[config.mk]
export PLATFORM = ihp-sg13g2
export DESIGN_NAME = uart_xcvr_cfg
export DESIGN_NICKNAME = d
export VERILOG_FILES = /design/src/rtl/uart_xcvr_cfg.sv
export SDC_FILE = /design/constraint.sdc
export NUM_CORES = 1
export LEC_CHECK = 0
export BUFFER_PORTS_ARGS = -buffer_cell sg13g2_buf_2
export CORE_ASPECT_RATIO = 1.5
export CORE_UTILIZATION = 60
export CTS_CLUSTER_DIAMETER = 60
export DETAILED_ROUTE_END_ITERATION = 7
export HOLD_SLACK_MARGIN = 0.03
export PLACE_DENSITY = 0.82
export SETUP_SLACK_MARGIN = 0.1
export SLEW_MARGIN = 15
export SYNTH_ARGS = -nofsm -noshare
export SYNTH_HDL_FRONTEND = slang
export SYNTH_SLANG_ARGS = --single-unit
[constraint.sdc]
create_clock -name clk_i -period 4 [get_ports clk_i]
set_clock_uncertainty 0.2 [all_clocks]
set_input_delay 0.2 -clock clk_i [delete_from_list [all_inputs] [get_ports clk_i]]
set_output_delay 0.2 -clock clk_i [all_outputs]
set_load 0.01 [all_outputs]
[src/rtl/uart_xcvr_cfg.sv]
// rtl/uart_xcvr_cfg.sv - configurable full-duplex UART transceiver; UART_RX_MAJORITY_EN enables 2-of-3 RX sampling
module uart_xcvr_cfg #(
    parameter int DIV_WIDTH   = 16,
    parameter int SYNC_STAGES = 2
) (
    input  logic                 clk_i,
    input  logic                 rst_ni,
    input  logic [DIV_WIDTH-1:0] cfg_div_i,
    input  logic [1:0]           cfg_data_bits_i,
    input  logic [1:0]           cfg_parity_i,
    input  logic                 cfg_stop2_i,
    input  logic                 uart_rx_i,
    output logic                 uart_cts_o,
    output logic                 uart_tx_o,
    input  logic                 uart_rts_i,
    output logic                 rx_valid_o,
    input  logic                 rx_ready_i,
    output logic [7:0]           rx_data_o,
    output logic                 rx_perr_o,
    output logic                 rx_ferr_o,
    output logic                 rx_ovr_o,
    input  logic                 tx_valid_i,
    output logic                 tx_ready_o,
    input  logic [7:0]           tx_data_i
);

    localparam logic [DIV_WIDTH-1:0] DIV_MIN = DIV_WIDTH'(4);
    localparam logic [DIV_WIDTH-1:0] ONE     = DIV_WIDTH'(1);

    typedef enum logic [2:0] {RX_IDLE, RX_START, RX_DATA, RX_PARITY, RX_STOP} rx_state_e;
    typedef enum logic [2:0] {TX_IDLE, TX_WAIT_RTS, TX_START, TX_DATA, TX_PARITY, TX_STOP1, TX_STOP2} tx_state_e;

    logic [DIV_WIDTH-1:0] div_clamped;
    assign div_clamped = (cfg_div_i < DIV_MIN) ? DIV_MIN : cfg_div_i;

    // ---------------- RX ----------------
    logic [SYNC_STAGES-1:0] rx_sync_q;
    logic                   rx_s, rx_prev_q, rx_bit;
    logic [DIV_WIDTH-1:0]   rx_samp_pt;

    rx_state_e            rx_state_q, rx_state_d;
    logic [DIV_WIDTH-1:0] rx_cnt_q, rx_cnt_d, rx_div_q, rx_div_d;
    logic [2:0]           rx_idx_q, rx_idx_d;
    logic [7:0]           rx_shift_q, rx_shift_d;
    logic                 rx_pacc_q, rx_pacc_d, rx_pbad_q, rx_pbad_d;
    logic [1:0]           rx_nb_q, rx_nb_d, rx_par_q, rx_par_d;
    logic                 rx_samp, rx_wrap, rx_done;

    logic                 rx_valid_q, rx_valid_d, rx_perr_q, rx_perr_d;
    logic                 rx_ferr_q, rx_ferr_d, rx_ovr_q, rx_ovr_d, cts_q;
    logic [7:0]           rx_data_q, rx_data_d;

    assign rx_s = rx_sync_q[SYNC_STAGES-1];

`ifdef UART_RX_MAJORITY_EN
    logic rx_prev2_q;
    always_ff @(posedge clk_i or negedge rst_ni) begin
        if (!rst_ni) rx_prev2_q <= 1'b1;
        else         rx_prev2_q <= rx_prev_q;
    end
    assign rx_bit     = (rx_prev2_q & rx_prev_q) | (rx_prev2_q & rx_s) | (rx_prev_q & rx_s);
    assign rx_samp_pt = (rx_div_q >> 1) + ONE;
`else
    assign rx_bit     = rx_s;
    assign rx_samp_pt = rx_div_q >> 1;
`endif

    assign rx_samp = (rx_cnt_q == rx_samp_pt);
    assign rx_wrap = (rx_cnt_q == rx_div_q - ONE);

    always_comb begin
        rx_state_d = rx_state_q;
        rx_cnt_d   = rx_cnt_q;
        rx_div_d   = rx_div_q;
        rx_idx_d   = rx_idx_q;
        rx_shift_d = rx_shift_q;
        rx_pacc_d  = rx_pacc_q;
        rx_pbad_d  = rx_pbad_q;
        rx_nb_d    = rx_nb_q;
        rx_par_d   = rx_par_q;
        rx_done    = 1'b0;
        if (rx_state_q != RX_IDLE) rx_cnt_d = rx_wrap ? '0 : rx_cnt_q + ONE;
        case (rx_state_q)
            RX_IDLE: begin
                if (rx_prev_q && !rx_s) begin
                    rx_state_d = RX_START;
                    rx_cnt_d   = '0;
                    rx_idx_d   = '0;
                    rx_shift_d = '0;
                    rx_pacc_d  = 1'b0;
                    rx_pbad_d  = 1'b0;
                    rx_div_d   = div_clamped;
                    rx_nb_d    = cfg_data_bits_i;
                    rx_par_d   = cfg_parity_i;
                end
            end
            RX_START: begin
                if (rx_samp && rx_bit) rx_state_d = RX_IDLE;
                else if (rx_wrap)      rx_state_d = RX_DATA;
            end
            RX_DATA: begin
                if (rx_samp) begin
                    rx_shift_d[rx_idx_q] = rx_bit;
                    rx_pacc_d            = rx_pacc_q ^ rx_bit;
                end
                if (rx_wrap) begin
                    if (rx_idx_q == ({1'b0, rx_nb_q} + 3'd4)) begin
                        rx_idx_d   = '0;
                        rx_state_d = (rx_par_q == 2'b01 || rx_par_q == 2'b10) ? RX_PARITY : RX_STOP;
                    end else begin
                        rx_idx_d = rx_idx_q + 3'd1;
                    end
                end
            end
            RX_PARITY: begin
                if (rx_samp) rx_pbad_d = (rx_pacc_q ^ rx_bit) != (rx_par_q == 2'b10);
                if (rx_wrap) rx_state_d = RX_STOP;
            end
            RX_STOP: begin
                // leave at the stop sample so a back-to-back start edge is not missed
                if (rx_samp) begin
                    rx_state_d = RX_IDLE;
                    rx_done    = 1'b1;
                end
            end
            default: rx_state_d = RX_IDLE;
        endcase
    end

    always_comb begin
        rx_valid_d = rx_valid_q;
        rx_data_d  = rx_data_q;
        rx_perr_d  = rx_perr_q;
        rx_ferr_d  = rx_ferr_q;
        rx_ovr_d   = 1'b0;
        if (rx_done) begin
            if (rx_valid_q && !rx_ready_i) begin
                rx_ovr_d = 1'b1;
            end else begin
                rx_valid_d = 1'b1;
                rx_data_d  = rx_shift_q;
                rx_perr_d  = rx_pbad_q;
                rx_ferr_d  = ~rx_bit;
            end
        end else if (rx_valid_q && rx_ready_i) begin
            rx_valid_d = 1'b0;
        end
    end

    // ---------------- TX ----------------
    tx_state_e            tx_state_q, tx_state_d;
    logic [DIV_WIDTH-1:0] tx_cnt_q, tx_cnt_d, tx_div_q, tx_div_d;
    logic [2:0]           tx_idx_q, tx_idx_d;
    logic [7:0]           tx_data_q, tx_data_d, tx_mask;
    logic [1:0]           tx_nb_q, tx_nb_d, tx_par_q, tx_par_d;
    logic                 tx_stop2_q, tx_stop2_d, tx_line_q, tx_line_d, tx_wrap, tx_par_bit;

    assign tx_wrap    = (tx_cnt_q == tx_div_q - ONE);
    assign tx_mask    = 8'hFF >> (2'd3 - tx_nb_q);
    assign tx_par_bit = (^(tx_data_q & tx_mask)) ^ (tx_par_q == 2'b10);

    always_comb begin
        tx_state_d = tx_state_q;
        tx_cnt_d   = tx_cnt_q;
        tx_div_d   = tx_div_q;
        tx_idx_d   = tx_idx_q;
        tx_data_d  = tx_data_q;
        tx_nb_d    = tx_nb_q;
        tx_par_d   = tx_par_q;
        tx_stop2_d = tx_stop2_q;
        if (tx_state_q != TX_IDLE && tx_state_q != TX_WAIT_RTS)
            tx_cnt_d = tx_wrap ? '0 : tx_cnt_q + ONE;
        case (tx_state_q)
            TX_IDLE: begin
                if (tx_valid_i) begin
                    tx_state_d = TX_WAIT_RTS;
                    tx_data_d  = tx_data_i;
                    tx_div_d   = div_clamped;
                    tx_nb_d    = cfg_data_bits_i;
                    tx_par_d   = cfg_parity_i;
                    tx_stop2_d = cfg_stop2_i;
                end
            end
            TX_WAIT_RTS: begin
                if (uart_rts_i) begin
                    tx_state_d = TX_START;
                    tx_cnt_d   = '0;
                end
            end
            TX_START: begin
                if (tx_wrap) begin
                    tx_state_d = TX_DATA;
                    tx_idx_d   = '0;
                end
            end
            TX_DATA: begin
                if (tx_wrap) begin
                    if (tx_idx_q == ({1'b0, tx_nb_q} + 3'd4))
                        tx_state_d = (tx_par_q == 2'b01 || tx_par_q == 2'b10) ? TX_PARITY : TX_STOP1;
                    else
                        tx_idx_d = tx_idx_q + 3'd1;
                end
            end
            TX_PARITY: if (tx_wrap) tx_state_d = TX_STOP1;
            TX_STOP1:  if (tx_wrap) tx_state_d = tx_stop2_q ? TX_STOP2 : TX_IDLE;
            TX_STOP2:  if (tx_wrap) tx_state_d = TX_IDLE;
            default:   tx_state_d = TX_IDLE;
        endcase
        // line level registered from the next state so the pin never glitches
        case (tx_state_d)
            TX_START:  tx_line_d = 1'b0;
            TX_DATA:   tx_line_d = tx_data_q[tx_idx_d];
            TX_PARITY: tx_line_d = tx_par_bit;
            default:   tx_line_d = 1'b1;
        endcase
    end

    always_ff @(posedge clk_i or negedge rst_ni) begin
        if (!rst_ni) begin
            rx_sync_q  <= '1;
            rx_prev_q  <= 1'b1;
            rx_state_q <= RX_IDLE;
            rx_cnt_q   <= '0;
            rx_div_q   <= DIV_MIN;
            rx_idx_q   <= '0;
            rx_shift_q <= '0;
            rx_pacc_q  <= 1'b0;
            rx_pbad_q  <= 1'b0;
            rx_nb_q    <= 2'b11;
            rx_par_q   <= 2'b00;
            rx_valid_q <= 1'b0;
            rx_data_q  <= '0;
            rx_perr_q  <= 1'b0;
            rx_ferr_q  <= 1'b0;
            rx_ovr_q   <= 1'b0;
            cts_q      <= 1'b1;
            tx_state_q <= TX_IDLE;
            tx_cnt_q   <= '0;
            tx_div_q   <= DIV_MIN;
            tx_idx_q   <= '0;
            tx_data_q  <= '0;
            tx_nb_q    <= 2'b11;
            tx_par_q   <= 2'b00;
            tx_stop2_q <= 1'b0;
            tx_line_q  <= 1'b1;
        end else begin
            rx_sync_q  <= {rx_sync_q[SYNC_STAGES-2:0], uart_rx_i};
            rx_prev_q  <= rx_s;
            rx_state_q <= rx_state_d;
            rx_cnt_q   <= rx_cnt_d;
            rx_div_q   <= rx_div_d;
            rx_idx_q   <= rx_idx_d;
            rx_shift_q <= rx_shift_d;
            rx_pacc_q  <= rx_pacc_d;
            rx_pbad_q  <= rx_pbad_d;
            rx_nb_q    <= rx_nb_d;
            rx_par_q   <= rx_par_d;
            rx_valid_q <= rx_valid_d;
            rx_data_q  <= rx_data_d;
            rx_perr_q  <= rx_perr_d;
            rx_ferr_q  <= rx_ferr_d;
            rx_ovr_q   <= rx_ovr_d;
            cts_q      <= ~rx_valid_q;
            tx_state_q <= tx_state_d;
            tx_cnt_q   <= tx_cnt_d;
            tx_div_q   <= tx_div_d;
            tx_idx_q   <= tx_idx_d;
            tx_data_q  <= tx_data_d;
            tx_nb_q    <= tx_nb_d;
            tx_par_q   <= tx_par_d;
            tx_stop2_q <= tx_stop2_d;
            tx_line_q  <= tx_line_d;
        end
    end

    assign rx_valid_o = rx_valid_q;
    assign rx_data_o  = rx_data_q;
    assign rx_perr_o  = rx_perr_q;
    assign rx_ferr_o  = rx_ferr_q;
    assign rx_ovr_o   = rx_ovr_q;
    assign uart_cts_o = cts_q;
    assign uart_tx_o  = tx_line_q;
    assign tx_ready_o = (tx_state_q == TX_IDLE);

endmodule

# ---- After elaboration in Yosys (flattened, before gate mapping)
# Index checks and enable logic that the tools add are counted.
dict set report classes {
  addsub 9
  n_lt_le_gt_ge 4
  eq_ne 33
  shift 1
  mux 58
  bitwise_logic 6
  n_reduce_logical 26
}
# op count
set op_table {}
lappend op_table {{$mux W16} 9}
lappend op_table {{$mux W3} 23}
lappend op_table {{$add A16 B1 Y16 const B} 2}
lappend op_table {{$eq A16 B16 Y1} 2}
lappend op_table {{$sub A16 B1 Y16 const B} 2}
lappend op_table {{$pmux W3 S7} 1}
lappend op_table {{$eq A3 B2 Y1 const B} 6}
lappend op_table {{$eq A16 B15 Y1} 1}
lappend op_table {{$lt A16 B3 Y1 const B} 1}
lappend op_table {{$mux W8} 2}
lappend op_table {{$ne A2 B2 Y1 const B} 8}
lappend op_table {{$pmux W8 S2} 1}
lappend op_table {{$eq A3 B3 Y1 const B} 5}
lappend op_table {{$pmux W3 S5} 1}
lappend op_table {{$mux W1} 13}
lappend op_table {{$pmux W3 S2} 2}
lappend op_table {{$reduce_and A3 Y1} 3}
lappend op_table {{$and A8 B8 Y8} 1}
lappend op_table {{$bwmux W8} 1}
lappend op_table {{$lt A3 B4 Y1 const B} 2}
lappend op_table {{$reduce_and A2 Y1} 4}
lappend op_table {{$reduce_xor A8 Y1} 1}
lappend op_table {{$shr A8 B2 Y8 const A} 1}
lappend op_table {{$add A2 B3 Y3 const B} 2}
lappend op_table {{other kinds (23)} 43}
dict set report totals {
  ff_bits 120
  input_bits 35
  output_inout_bits 15
  word_cells 163
}

# ---- Logic depth before layout (Yosys ltp)
# Gate-level depths: netlist (run 1).
dict set report depth {
  word_depth 8
  depth_mapped 15
  ltp_nobuf 11
}

# ---- Worst setup path after synthesis (run 1)
# No wires, ideal clock.
dict set report synth_path {
  path_type {register to register}
  from {register rx_div_q[1]}
  to {register rx_cnt_q[12]}
  setup_ns 0.119
  arrival_ns 1.760
  required_ns 3.681
  slack_ns 1.921
  stages_incl_launch_ff 16
  path_buffers 5
  synth_period_minus_slack_ns 2.079
  path_cell_list {dfrbpq_1 > or2_1 > buf_4 > or4_1 > buf_4 > nor3_1 > nand2b_1 > nand4_1 > a221oi_1 > nand4_1 > buf_4 > nand2_2 > buf_8 > buf_16 > o21ai_1 > a21o_1}
}
dict set report synth_via {
  elab_chain_cells 6
}
# element line_no
set synth_lines {}
lappend synth_lines {{start, declared} 42} ;# logic [DIV_WIDTH-1:0] rx_cnt_q, rx_cnt_d, rx_div_q, rx_div_d;
lappend synth_lines {{start signal, assigned} 251} ;# rx_div_q <= rx_div_d;
lappend synth_lines {{$sub A16 B1 Y16 *} 69} ;# assign rx_wrap = (rx_cnt_q == rx_div_q - ONE);
lappend synth_lines {{$eq A16 B16 Y1 *} 69}
lappend synth_lines {{$mux W16 * (2 in series)} 82} ;# if (rx_state_q != RX_IDLE) rx_cnt_d = rx_wrap ? '0 : rx_cnt_q + ONE;
lappend synth_lines {{$mux W16} 85} ;# if (rx_prev_q && !rx_s) begin
lappend synth_lines {{$mux W16 *} 83} ;# case (rx_state_q)
lappend synth_lines {{via rx_cnt_d[12]} 42}
lappend synth_lines {{end signal, assigned} 250} ;# rx_cnt_q <= rx_cnt_d;
lappend synth_lines {{end, declared} 42}
# Mark *: on every way through the listed nets, which the timed path passes. The rest lies on a longest branch.
# A chain may end at the register's enable or synchronous reset.

# ---- Worst setup path in the final report (run 1)
dict set report layout_path {
  from {register rx_div_q[0]}
  to {register rx_cnt_q[15]}
}
# Same word-level chain as after synthesis.

==> impl_metrics.py, run 1 <==
metrics = {
    "yosys": {
        "synth_cells": 835,
        "syn-cell-area_mm2": 0.0135,
        "syn-mean-instance-area_um2": 16.2,
        "synth-main-ff-cell": "dfrbpq_1",
        "synth.distinct_cells": 36,
        "ys_ff_latch": 120,
        "synth_nets": 870,
        "yosysWarnings": 1,
        "synth_seq_area_share": 0.434,
    },
    "detailed_routing": {
        "ant_nets": 0,
        "metal4_length_um": 1850,
        "wl_metal2_um": 14000,
        "routed-wl-metal3_um": 9140,
        "postRouteWirelength_um": 25000,
        "num_vias": 6478,
        "dr.first_iter.drc_count": 573,
        "viasPerCell": 6.85,
        "dr.pass1.iters": 4,
        "drc": 0,
        "routedWlPerCell_um": 26.5,
    },
    "die": {
        "initial_core_util": 0.612,
        "num_rows": 48,
        "core_area_mm2": 0.0221,
        "pin_count": 50,
        "chipWidth_um": 158,
        "dieArea_mm2": 0.0345,
        "n_tap_cell": 0,
        "fp.dieH_um": 219,
    },
    "power": {
        "ir_drop_mv": 5.61,
        "cellPowerDensity_mw_per_mm2": 291,
        "total_leakage_power_uw": 0.534,
    },
    "clock_tree": {
        "cts.sinks": 120,
        "ctsResizeCount": 0,
        "worstSkewPairLatency_ps": 370,
        "cts_setup_buffers": 0,
        "root_buffer": "buf_8",
        "clockBufferDepth": 3,
        "cts_tree": "built",
        "clkSlewWorstSetupHoldPaths_ps": 30,
        "cts.htree.levels": 5,
        "cts_buffers": 49,
        "postCtsHoldBufs": 36,
    },
    "timing": {
        "slew_headroom": 0.819,
        "finalHoldViolCount": 0,
        "finalSetupTns_ps": 0,
        "rsz0062_at_grt": "no",
        "post-route-min-period_ps": 2950,
        "drv_fanout": 1,
        "fin_crit_sh": 0.737,
        "setup-violations-final": 0,
        "maxSlewViolCount": 0,
        "tightest_slew_ps": 453,
        "fmax_mhz": 339,
    },
    "status": {
        "violations": "fanout limit",
        "status": "finished, violations left",
    },
    "global_route": {
        "grt_pass1_vias": 6302,
        "grt_pass1_wl_um": 40600,
        "grt_antenna_before_repair": 0,
        "gr-total-overflow": 0,
        "grt_max_degree": 17,
        "track_usage": 0.0994,
    },
    "placed_design": {
        "hpwlAfterDp_um": 17900,
        "port_buffers": 49,
        "placedInstanceArea_mm2": 0.0135,
        "gp_congestion": 0.519,
    },
    "finish": {
        "final_nets": 975,
        "final_cell_mix": "dfrbpq_1 (120), mux2_1 (63), o21ai_1 (61)",
        "final_area_mm2": 0.0157,
        "num_antenna_cells": 0,
        "syn_to_final_growth_pct": 15.7,
        "layout_commonest_cell": "dfrbpq_1",
        "drive_gt1_frac": 0.117,
    },
    "critical_path": {
        "crit_chain": "or2_1 -> or4_1 -> nor4_2 -> nand4_1 -> nor2b_1 -> o21ai_1 -> nand4_1 -> nand2_2 -> buf_1 -> buf_1 -> buf_1 -> o21ai_1 -> a21o_1",
        "start_kind": "flip-flop",
        "max_stage_delay_ps": 410,
        "cp-end-kind": "flip-flop",
        "crit_path_top_delay_cell": "nand4_1",
        "worstSetupPathType": "reg2reg",
        "worstPathRequired_ps": 4040,
        "crit_family": "simple AND/OR/NAND/NOR gates",
        "cp_max_fo": 7,
        "path_buf_inv": 3,
        "cpMostUsedCell": "buf_1",
        "arrival_ps": 2990,
    },
    "min_path": {
        "min_path_type": "in2reg",
    },
    "flow_run": {
        "drv_cap": 0,
    },
}
## area by class of cell
cell class | count | area [um^2]
Multi-Input combinational cell | 596 | 6630
Fill cell | 950 | 6460
Sequential cell | 120 | 5880
Clock buffer | 49 | 1500
Timing Repair Buffer | 136 | 1400
Inverter | 37 | 203
Clock inverter | 8 | 43.5
## metrics by stage
step	total power [uW]	utilization	cells	hold WS [ps]	worst slack, ps
6_report	4560	0.708	946	40.2	1050
2_1_floorplan	2690	-	835	-16.4	1920
5_1_grt	4730	0.708	946	39.0	800
4_1_cts	4540	0.708	946	37.7	1120
3_3_place_gp	2790	0.611	853	-15.8	1280
3_5_place_dp	2850	0.611	853	-14.0	1130
## where the power goes
part / internal [uW] / switching [uW]
Clock: 1190 / 474
Sequential: 1910 / 197
Combinational: 378 / 413
## worst min-delay path: stages
cell and delay (ps):
buf_2 60, nand2_1 140, mux2_1 140
## state kept, by name, summed over array words and instances (netlist names), 2 cells and up
signal and flops:
tx_state_q 3, rx_state_q 3, rx_shift_q 8, tx_nb_q 2, rx_nb_q 2, rx_div_q 16, rx_idx_q 3, rx_cnt_q 16
tx_cnt_q 16, rx_data_o 8, rx_sync_q 2, tx_par_q 2, tx_idx_q 3, tx_div_q 16, rx_par_q 2, tx_data_q 8
## cell usage after synthesis (7+ instances only)
| cell | n | area share |
|---|---|---|
| nand2_1 | 53 | 0.028 |
| and2_1 | 16 | 0.011 |
| a21o_1 | 18 | 0.017 |
| buf_2 | 13 | 0.0087 |
| nor2_1 | 56 | 0.030 |
| and3_1 | 8 | 0.0075 |
| dfrbpq_1 | 120 | 0.43 |
| a22oi_1 | 7 | 0.0056 |
| buf_1 | 52 | 0.028 |
| nor3_1 | 32 | 0.021 |
| nor2b_1 | 17 | 0.011 |
| or4_1 | 19 | 0.020 |
| buf_4 | 10 | 0.011 |
| xor2_1 | 36 | 0.039 |
| or2_1 | 14 | 0.0094 |
| mux2_1 | 63 | 0.084 |
| nor4_1 | 24 | 0.019 |
| nand4_1 | 23 | 0.018 |
| o21ai_1 | 61 | 0.041 |
| a21oi_1 | 28 | 0.019 |
| inv_1 | 36 | 0.014 |
| xnor2_1 | 35 | 0.038 |
| nand2b_1 | 23 | 0.015 |
| nand3b_1 | 7 | 0.0066 |
| nand3_1 | 30 | 0.020 |
## routing by layer
layer	global-route usage	vias up	share of wire
Metal1	-	3189	-
Metal2	0.270	2993	0.56
Metal3	0.131	291	0.37
Metal4	0.0103	5	0.074
Metal5	0	-	0.0014
## final timing paths
path	startpoint	to	slack (ps)	cells after the start
min in group asynchronous	rst_ni	tx_data_q[1]	220	2
setup / recovery	rx_div_q[0]	rx_cnt_q[15]	1050	13
hold / removal	tx_valid_i	tx_data_q[7]	40	3
hold reg to reg	rx_shift_q[1]	rx_shift_q[1]	90	2
max in group asynchronous	rst_ni	tx_div_q[8]	2300	6
setup reg to reg	rx_div_q[0]	rx_cnt_q[15]	1050	13
## cell families (layout without fill, tap and decap cells)
kind of cell / count (synthesis) / in the layout / share of synthesized area
simple gates: 342 / 342 / 0.241
compound gates: 120 / 120 / 0.0886
flops: 120 / 120 / 0.434
buf+inv: 119 / 230 / 0.0761
xor+xnor: 71 / 71 / 0.0761
mux: 63 / 63 / 0.0844
No activity file was read; power rests on OpenSTA's default activity.
==> run 2: changes to the inputs <==
--- a/config.mk
+++ b/config.mk
@@ -7,11 +7,11 @@
 export LEC_CHECK = 0
 export BUFFER_PORTS_ARGS = -buffer_cell sg13g2_buf_2
 export CORE_ASPECT_RATIO = 1.5
-export CORE_UTILIZATION = 60
+export CORE_UTILIZATION = 55
 export CTS_CLUSTER_DIAMETER = 60
 export DETAILED_ROUTE_END_ITERATION = 7
 export HOLD_SLACK_MARGIN = 0.03
-export PLACE_DENSITY = 0.82
+export PLACE_DENSITY = 0.79
 export SETUP_SLACK_MARGIN = 0.1
 export SLEW_MARGIN = 15
 export SYNTH_ARGS = -nofsm -noshare
==> constraint.sdc (replaced) <==
create_clock -name clk_i -period 2.55 [get_ports clk_i]
set_clock_uncertainty 0.2 [all_clocks]
set_input_delay 0.1275 -clock clk_i [delete_from_list [all_inputs] [get_ports clk_i]]
set_output_delay 0.1275 -clock clk_i [all_outputs]
set_load 0.01 [all_outputs]
==> run 2 against run 1 <==
- the run still ends with fanout limit unresolved
- hold slack gained 35 ps
- design area is 1.3% higher
- routed wire length decreased by 2.1%
- fmax grew 25%
- critical path type unchanged
- largest power group unchanged
- setup slack worse by 860 ps
- utilization down 5.1 points
==> impl_metrics.py, run 2 (synthesis results as in run 1) <==
metrics = {
    "finish": {
        "final_nets": 991,
        "final_cell_mix": "dfrbpq_1 (120), mux2_1 (63), o21ai_1 (61)",
        "syn_to_final_growth_pct": 17.2,
        "drive_gt1_frac": 0.126,
        "num_antenna_cells": 0,
        "fillerInstances": 1121,
        "multiInputGateArea_mm2": 0.00663,
        "layout_commonest_cell": "dfrbpq_1",
        "regArea_mm2": 0.00588,
    },
    "placed_design": {
        "pre_cts_ws_ps": 194,
        "gp_congestion": 0.508,
        "port_buffers": 49,
        "hpwlAfterDp_um": 17500,
    },
    "timing": {
        "timing.final.ws_setup_ps": 196,
        "maxSlewViolCount": 0,
        "fmax_mhz": 425,
        "finalHoldViolCount": 0,
        "setup-violations-final": 0,
        "drv_fanout": 1,
        "finalSetupTns_ps": 0,
        "fin_crit_sh": 0.923,
        "post-route-min-period_ps": 2350,
        "slew_headroom": 0.839,
        "rsz0062_at_grt": "no",
        "tightest_slew_ps": 404,
        "hold_ws_ps": 75.6,
    },
    "power": {
        "ir_drop_mv": 7.58,
        "cellPowerDensity_mw_per_mm2": 447,
        "total_leakage_power_uw": 0.641,
    },
    "critical_path": {
        "cp_max_fo": 6,
        "worstSetupPathType": "reg2reg",
        "worstPathRequired_ps": 2600,
        "cp-end-kind": "flip-flop",
        "start_kind": "flip-flop",
        "arrival_ps": 2400,
    },
    "clock_tree": {
        "cts.htree.levels": 5,
        "clockBufferDepth": 3,
        "worstSkewPairLatency_ps": 370,
        "cts.sinks": 120,
        "cts_tree": "built",
        "cts_buffers": 49,
        "clkSlewWorstSetupHoldPaths_ps": 20,
        "root_buffer": "buf_8",
    },
    "detailed_routing": {
        "num_vias": 6312,
        "wl_metal2_um": 14200,
        "highest_layer": "Metal5",
        "routed-wl-metal3_um": 8960,
        "viasPerCell": 6.56,
        "metal4_length_um": 1320,
        "postRouteWirelength_um": 24500,
        "dr.first_iter.drc_count": 451,
        "ant_nets": 0,
        "drc": 0,
        "routedWlPerCell_um": 25.5,
        "dr.pass1.iters": 4,
    },
    "global_route": {
        "grt_pass1_vias": 6088,
        "grt_antenna_before_repair": 0,
        "grt_max_degree": 17,
        "grt_pass1_wl_um": 38400,
        "track_usage": 0.0891,
        "gr-total-overflow": 0,
    },
    "status": {
        "status": "finished, violations left",
        "violations": "fanout limit",
    },
    "die": {
        "fp.dieH_um": 227,
        "core_area_mm2": 0.0241,
        "initial_core_util": 0.561,
        "n_tap_cell": 0,
        "dieArea_mm2": 0.0371,
        "chipWidth_um": 163,
        "pin_count": 50,
        "num_rows": 50,
    },
    "flow_run": {
        "drv_cap": 0,
    },
    "min_path": {
        "min_path_type": "in2reg",
    },
}
==> run 2: cell count changes in the layout (fill, tap and decap cells not counted) <==
cell           delta
buf_2             +8
dlygate4sd3_1     +5
buf_1             +1
buf_4             +1
buf_8             +1
==> run 2: what timing repair did <==
action                                  4_1_cts  5_1_grt
endpoints found under the hold margin        69        0
hold buffers                                 41        0
endpoints found under the setup margin        0       22
gates resized for setup                       0        2
setup buffers                                 0        7
==> run 2: routing by layer <==
metal,vias to the layer above,global-route usage
Metal1,3214,-
Metal2,2902,0.252
Metal3,194,0.116
Metal4,2,0.00365
Metal5,-,0
==> run 2: worst max-delay path, stage by stage (launching register included) <==
cell	delay, ps
dfrbpq_1	250
nand2b_1	120
or4_1	290
nor4_2	240
buf_1	150
buf_1	80
nand4_1	100
o21ai_1	90
nand4_1	140
buf_2	120
buf_1	130
o21ai_1	140
a21oi_1	90
or2_1	110
==> run 2: final timing paths <==
check | from | end | slack [ps] | depth (start not counted)
worst max-delay path | rx_div_q[2] | rx_idx_q[2] | 200 | 13
worst min-delay path | cfg_data_bits_i[1] | rx_nb_q[1] | 80 | 3
worst max register to register | rx_div_q[2] | rx_idx_q[2] | 200 | 13
worst min register to register | rx_sync_q[1] | rx_prev_q | 90 | 0
max in group asynchronous | rst_ni | rx_cnt_q[6] | 1250 | 5
min in group asynchronous | rst_ni | tx_cnt_q[12] | 170 | 2
==> run 2: power breakdown <==
group	internal (uW)	switching, uW
sequential	3000	307
clock	1860	725
combinational	611	589
==> run 2: area by class of cell <==
| type | count | area share |
|---|---|---|
| sequential | 120 | 0.371 |
| inverter | 37 | 0.0128 |
| timing repair buffer | 152 | 0.101 |
| clock inverter | 8 | 0.00275 |
| multi-input combinational | 596 | 0.418 |
| clock buffer | 49 | 0.0948 |
==> run 2: stage by stage <==
step,cell area (um^2),cells,utilization,power [uW]
floorplan,13500,835,-,4230
global placement,13600,857,0.562,4410
CTS,15800,955,0.654,7090
global route,15900,962,0.657,7380
finish,15900,962,0.657,7100
detailed placement,13600,857,0.562,4440
==> run 3: changes to the inputs <==
--- a/config.mk
+++ b/config.mk
@@ -7,11 +7,11 @@
 export LEC_CHECK = 0
 export BUFFER_PORTS_ARGS = -buffer_cell sg13g2_buf_2
 export CORE_ASPECT_RATIO = 1.5
-export CORE_UTILIZATION = 55
+export CORE_UTILIZATION = 60
 export CTS_CLUSTER_DIAMETER = 60
 export DETAILED_ROUTE_END_ITERATION = 7
 export HOLD_SLACK_MARGIN = 0.03
-export PLACE_DENSITY = 0.79
+export PLACE_DENSITY = 0.82
 export SETUP_SLACK_MARGIN = 0.1
 export SLEW_MARGIN = 15
 export SYNTH_ARGS = -nofsm -noshare
==> constraint.sdc (replaced) <==
create_clock -name clk_i -period 2.8 [get_ports clk_i]
set_clock_uncertainty 0.2 [all_clocks]
set_input_delay 0.14 -clock clk_i [delete_from_list [all_inputs] [get_ports clk_i]]
set_output_delay 0.14 -clock clk_i [all_outputs]
set_load 0.01 [all_outputs]
==> run 3 against run 2 <==
- the flow still finishes with violations (fanout limit)
- fmax down 6.6%
- utilization rose by 5.1 points
- setup slack improved by 84 ps
- die area is 6.8% lower
==> impl_metrics.py, run 3 (synthesis results as in run 1) <==
metrics = {
    "detailed_routing": {
        "drc": 0,
        "metal4_length_um": 3070,
        "highest_layer": "Metal5",
        "dr.pass1.iters": 5,
        "postRouteWirelength_um": 26400,
        "num_vias": 6606,
        "dr.first_iter.drc_count": 657,
        "ant_nets": 0,
        "routedWlPerCell_um": 27.9,
        "viasPerCell": 6.98,
        "wl_metal2_um": 14000,
        "routed-wl-metal3_um": 9250,
    },
    "clock_tree": {
        "cts_buffers": 49,
        "cts_setup_buffers": 0,
        "postCtsHoldBufs": 36,
        "clkSlewWorstSetupHoldPaths_ps": 20,
        "ctsResizeCount": 0,
        "cts_tree": "built",
        "root_buffer": "buf_8",
        "clockBufferDepth": 3,
        "cts.htree.levels": 5,
        "cts.sinks": 120,
        "worstSkewPairLatency_ps": 370,
    },
    "finish": {
        "final_cell_mix": "dfrbpq_1 (120), mux2_1 (63), o21ai_1 (61)",
        "stdcell_count": 946,
        "final_nets": 975,
        "num_antenna_cells": 0,
        "syn_to_final_growth_pct": 15.7,
        "final_util": 0.708,
        "drive_gt1_frac": 0.118,
        "layout_commonest_cell": "dfrbpq_1",
    },
    "timing": {
        "setup-violations-final": 0,
        "finalHoldViolCount": 0,
        "maxSlewViolCount": 0,
        "slew_headroom": 0.826,
        "fin_crit_sh": 0.900,
        "fmax_mhz": 397,
        "tightest_slew_ps": 435,
        "post-route-min-period_ps": 2520,
        "drv_fanout": 1,
        "finalSetupTns_ps": 0,
        "rsz0062_at_grt": "no",
    },
    "power": {
        "total_leakage_power_uw": 0.526,
        "total_power_uw": 6510,
        "ir_drop_mv": 8.25,
        "cellPowerDensity_mw_per_mm2": 416,
    },
    "die": {
        "chipWidth_um": 158,
        "fp.dieH_um": 219,
        "num_rows": 48,
        "dieArea_mm2": 0.0345,
        "pin_count": 50,
        "n_tap_cell": 0,
        "core_area_mm2": 0.0221,
        "initial_core_util": 0.612,
    },
    "flow_run": {
        "drv_cap": 0,
    },
    "global_route": {
        "grt_pass1_wl_um": 41500,
        "grt_pass1_vias": 6205,
        "grt_antenna_before_repair": 0,
        "track_usage": 0.104,
        "grt_max_degree": 17,
        "gr-total-overflow": 0,
    },
    "min_path": {
        "hold_depth": 3,
        "min_path_type": "in2reg",
    },
    "status": {
        "violations": "fanout limit",
        "status": "finished, violations left",
    },
    "critical_path": {
        "cp_max_fo": 8,
        "start_kind": "flip-flop",
        "r2r_slack_ps": 280,
        "worst_r2r_path_depth": 11,
        "worstSetupPathType": "reg2reg",
        "arrival_ps": 2560,
        "worstPathRequired_ps": 2840,
        "cp-end-kind": "flip-flop",
    },
    "placed_design": {
        "hpwlAfterDp_um": 18700,
        "gp_congestion": 0.494,
        "dp.cells": 853,
        "port_buffers": 49,
    },
}
[run 3: worst paths after layout]
path                                 to         from
setup reg to reg              uart_tx_o  tx_div_q[1]
min in group asynchronous  tx_data_q[4]       rst_ni
hold reg to reg              rx_nb_q[0]   rx_nb_q[0]
max in group asynchronous  rx_data_o[2]       rst_ni
setup / recovery              uart_tx_o  tx_div_q[1]
hold / removal             rx_sync_q[0]    uart_rx_i
[run 3: per-layer routing]
layer | up-vias | GRT usage
Metal1 | 3199 | -
Metal2 | 3000 | 0.281
Metal3 | 399 | 0.129
Metal4 | 8 | 0.0221
Metal5 | - | 0
[run 3: where the power goes]
| part | internal, uW | switching (uW) | total (uW) |
|---|---|---|---|
| Combinational | 540 | 588 | 1130 |
| Clock | 1700 | 679 | 2380 |
| Sequential | 2730 | 277 | 3010 |
| Total | 4970 | 1540 | 6510 |
[run 3: worst max-delay path, cell delays in order (launching register included)]
cell and delay [ps]:
dfrbpq_1 220, or2_1 220, or4_1 230, and2_1 100, o21ai_1 190, nand4_1 330, buf_1 230, or4_1 230
a21o_1 140, nor4_1 180, o21ai_1 90, nand4_1 50
[run 3: stage by stage]
| stage | setup WS [ps] | hold WS, ps | instance area, um^2 |
|---|---|---|---|
| 2_1_floorplan | 721 | -16.4 | 13500 |
| 3_3_place_gp | 429 | -15.8 | 13500 |
| 3_5_place_dp | 355 | -11.4 | 13500 |
| 4_1_cts | 338 | 39.8 | 15700 |
| 5_1_grt | 137 | 35.9 | 15700 |
| 6_report | 280 | 48.8 | 15700 |
[run 3: final cells by class]
cell class                      count  area [um^2]
Clock buffer                       49         1500
Clock inverter                      8         43.5
Fill cell                         970         6460
Inverter                           37          203
Multi-Input combinational cell    596         6630
Sequential cell                   120         5880
Timing Repair Buffer              136         1400
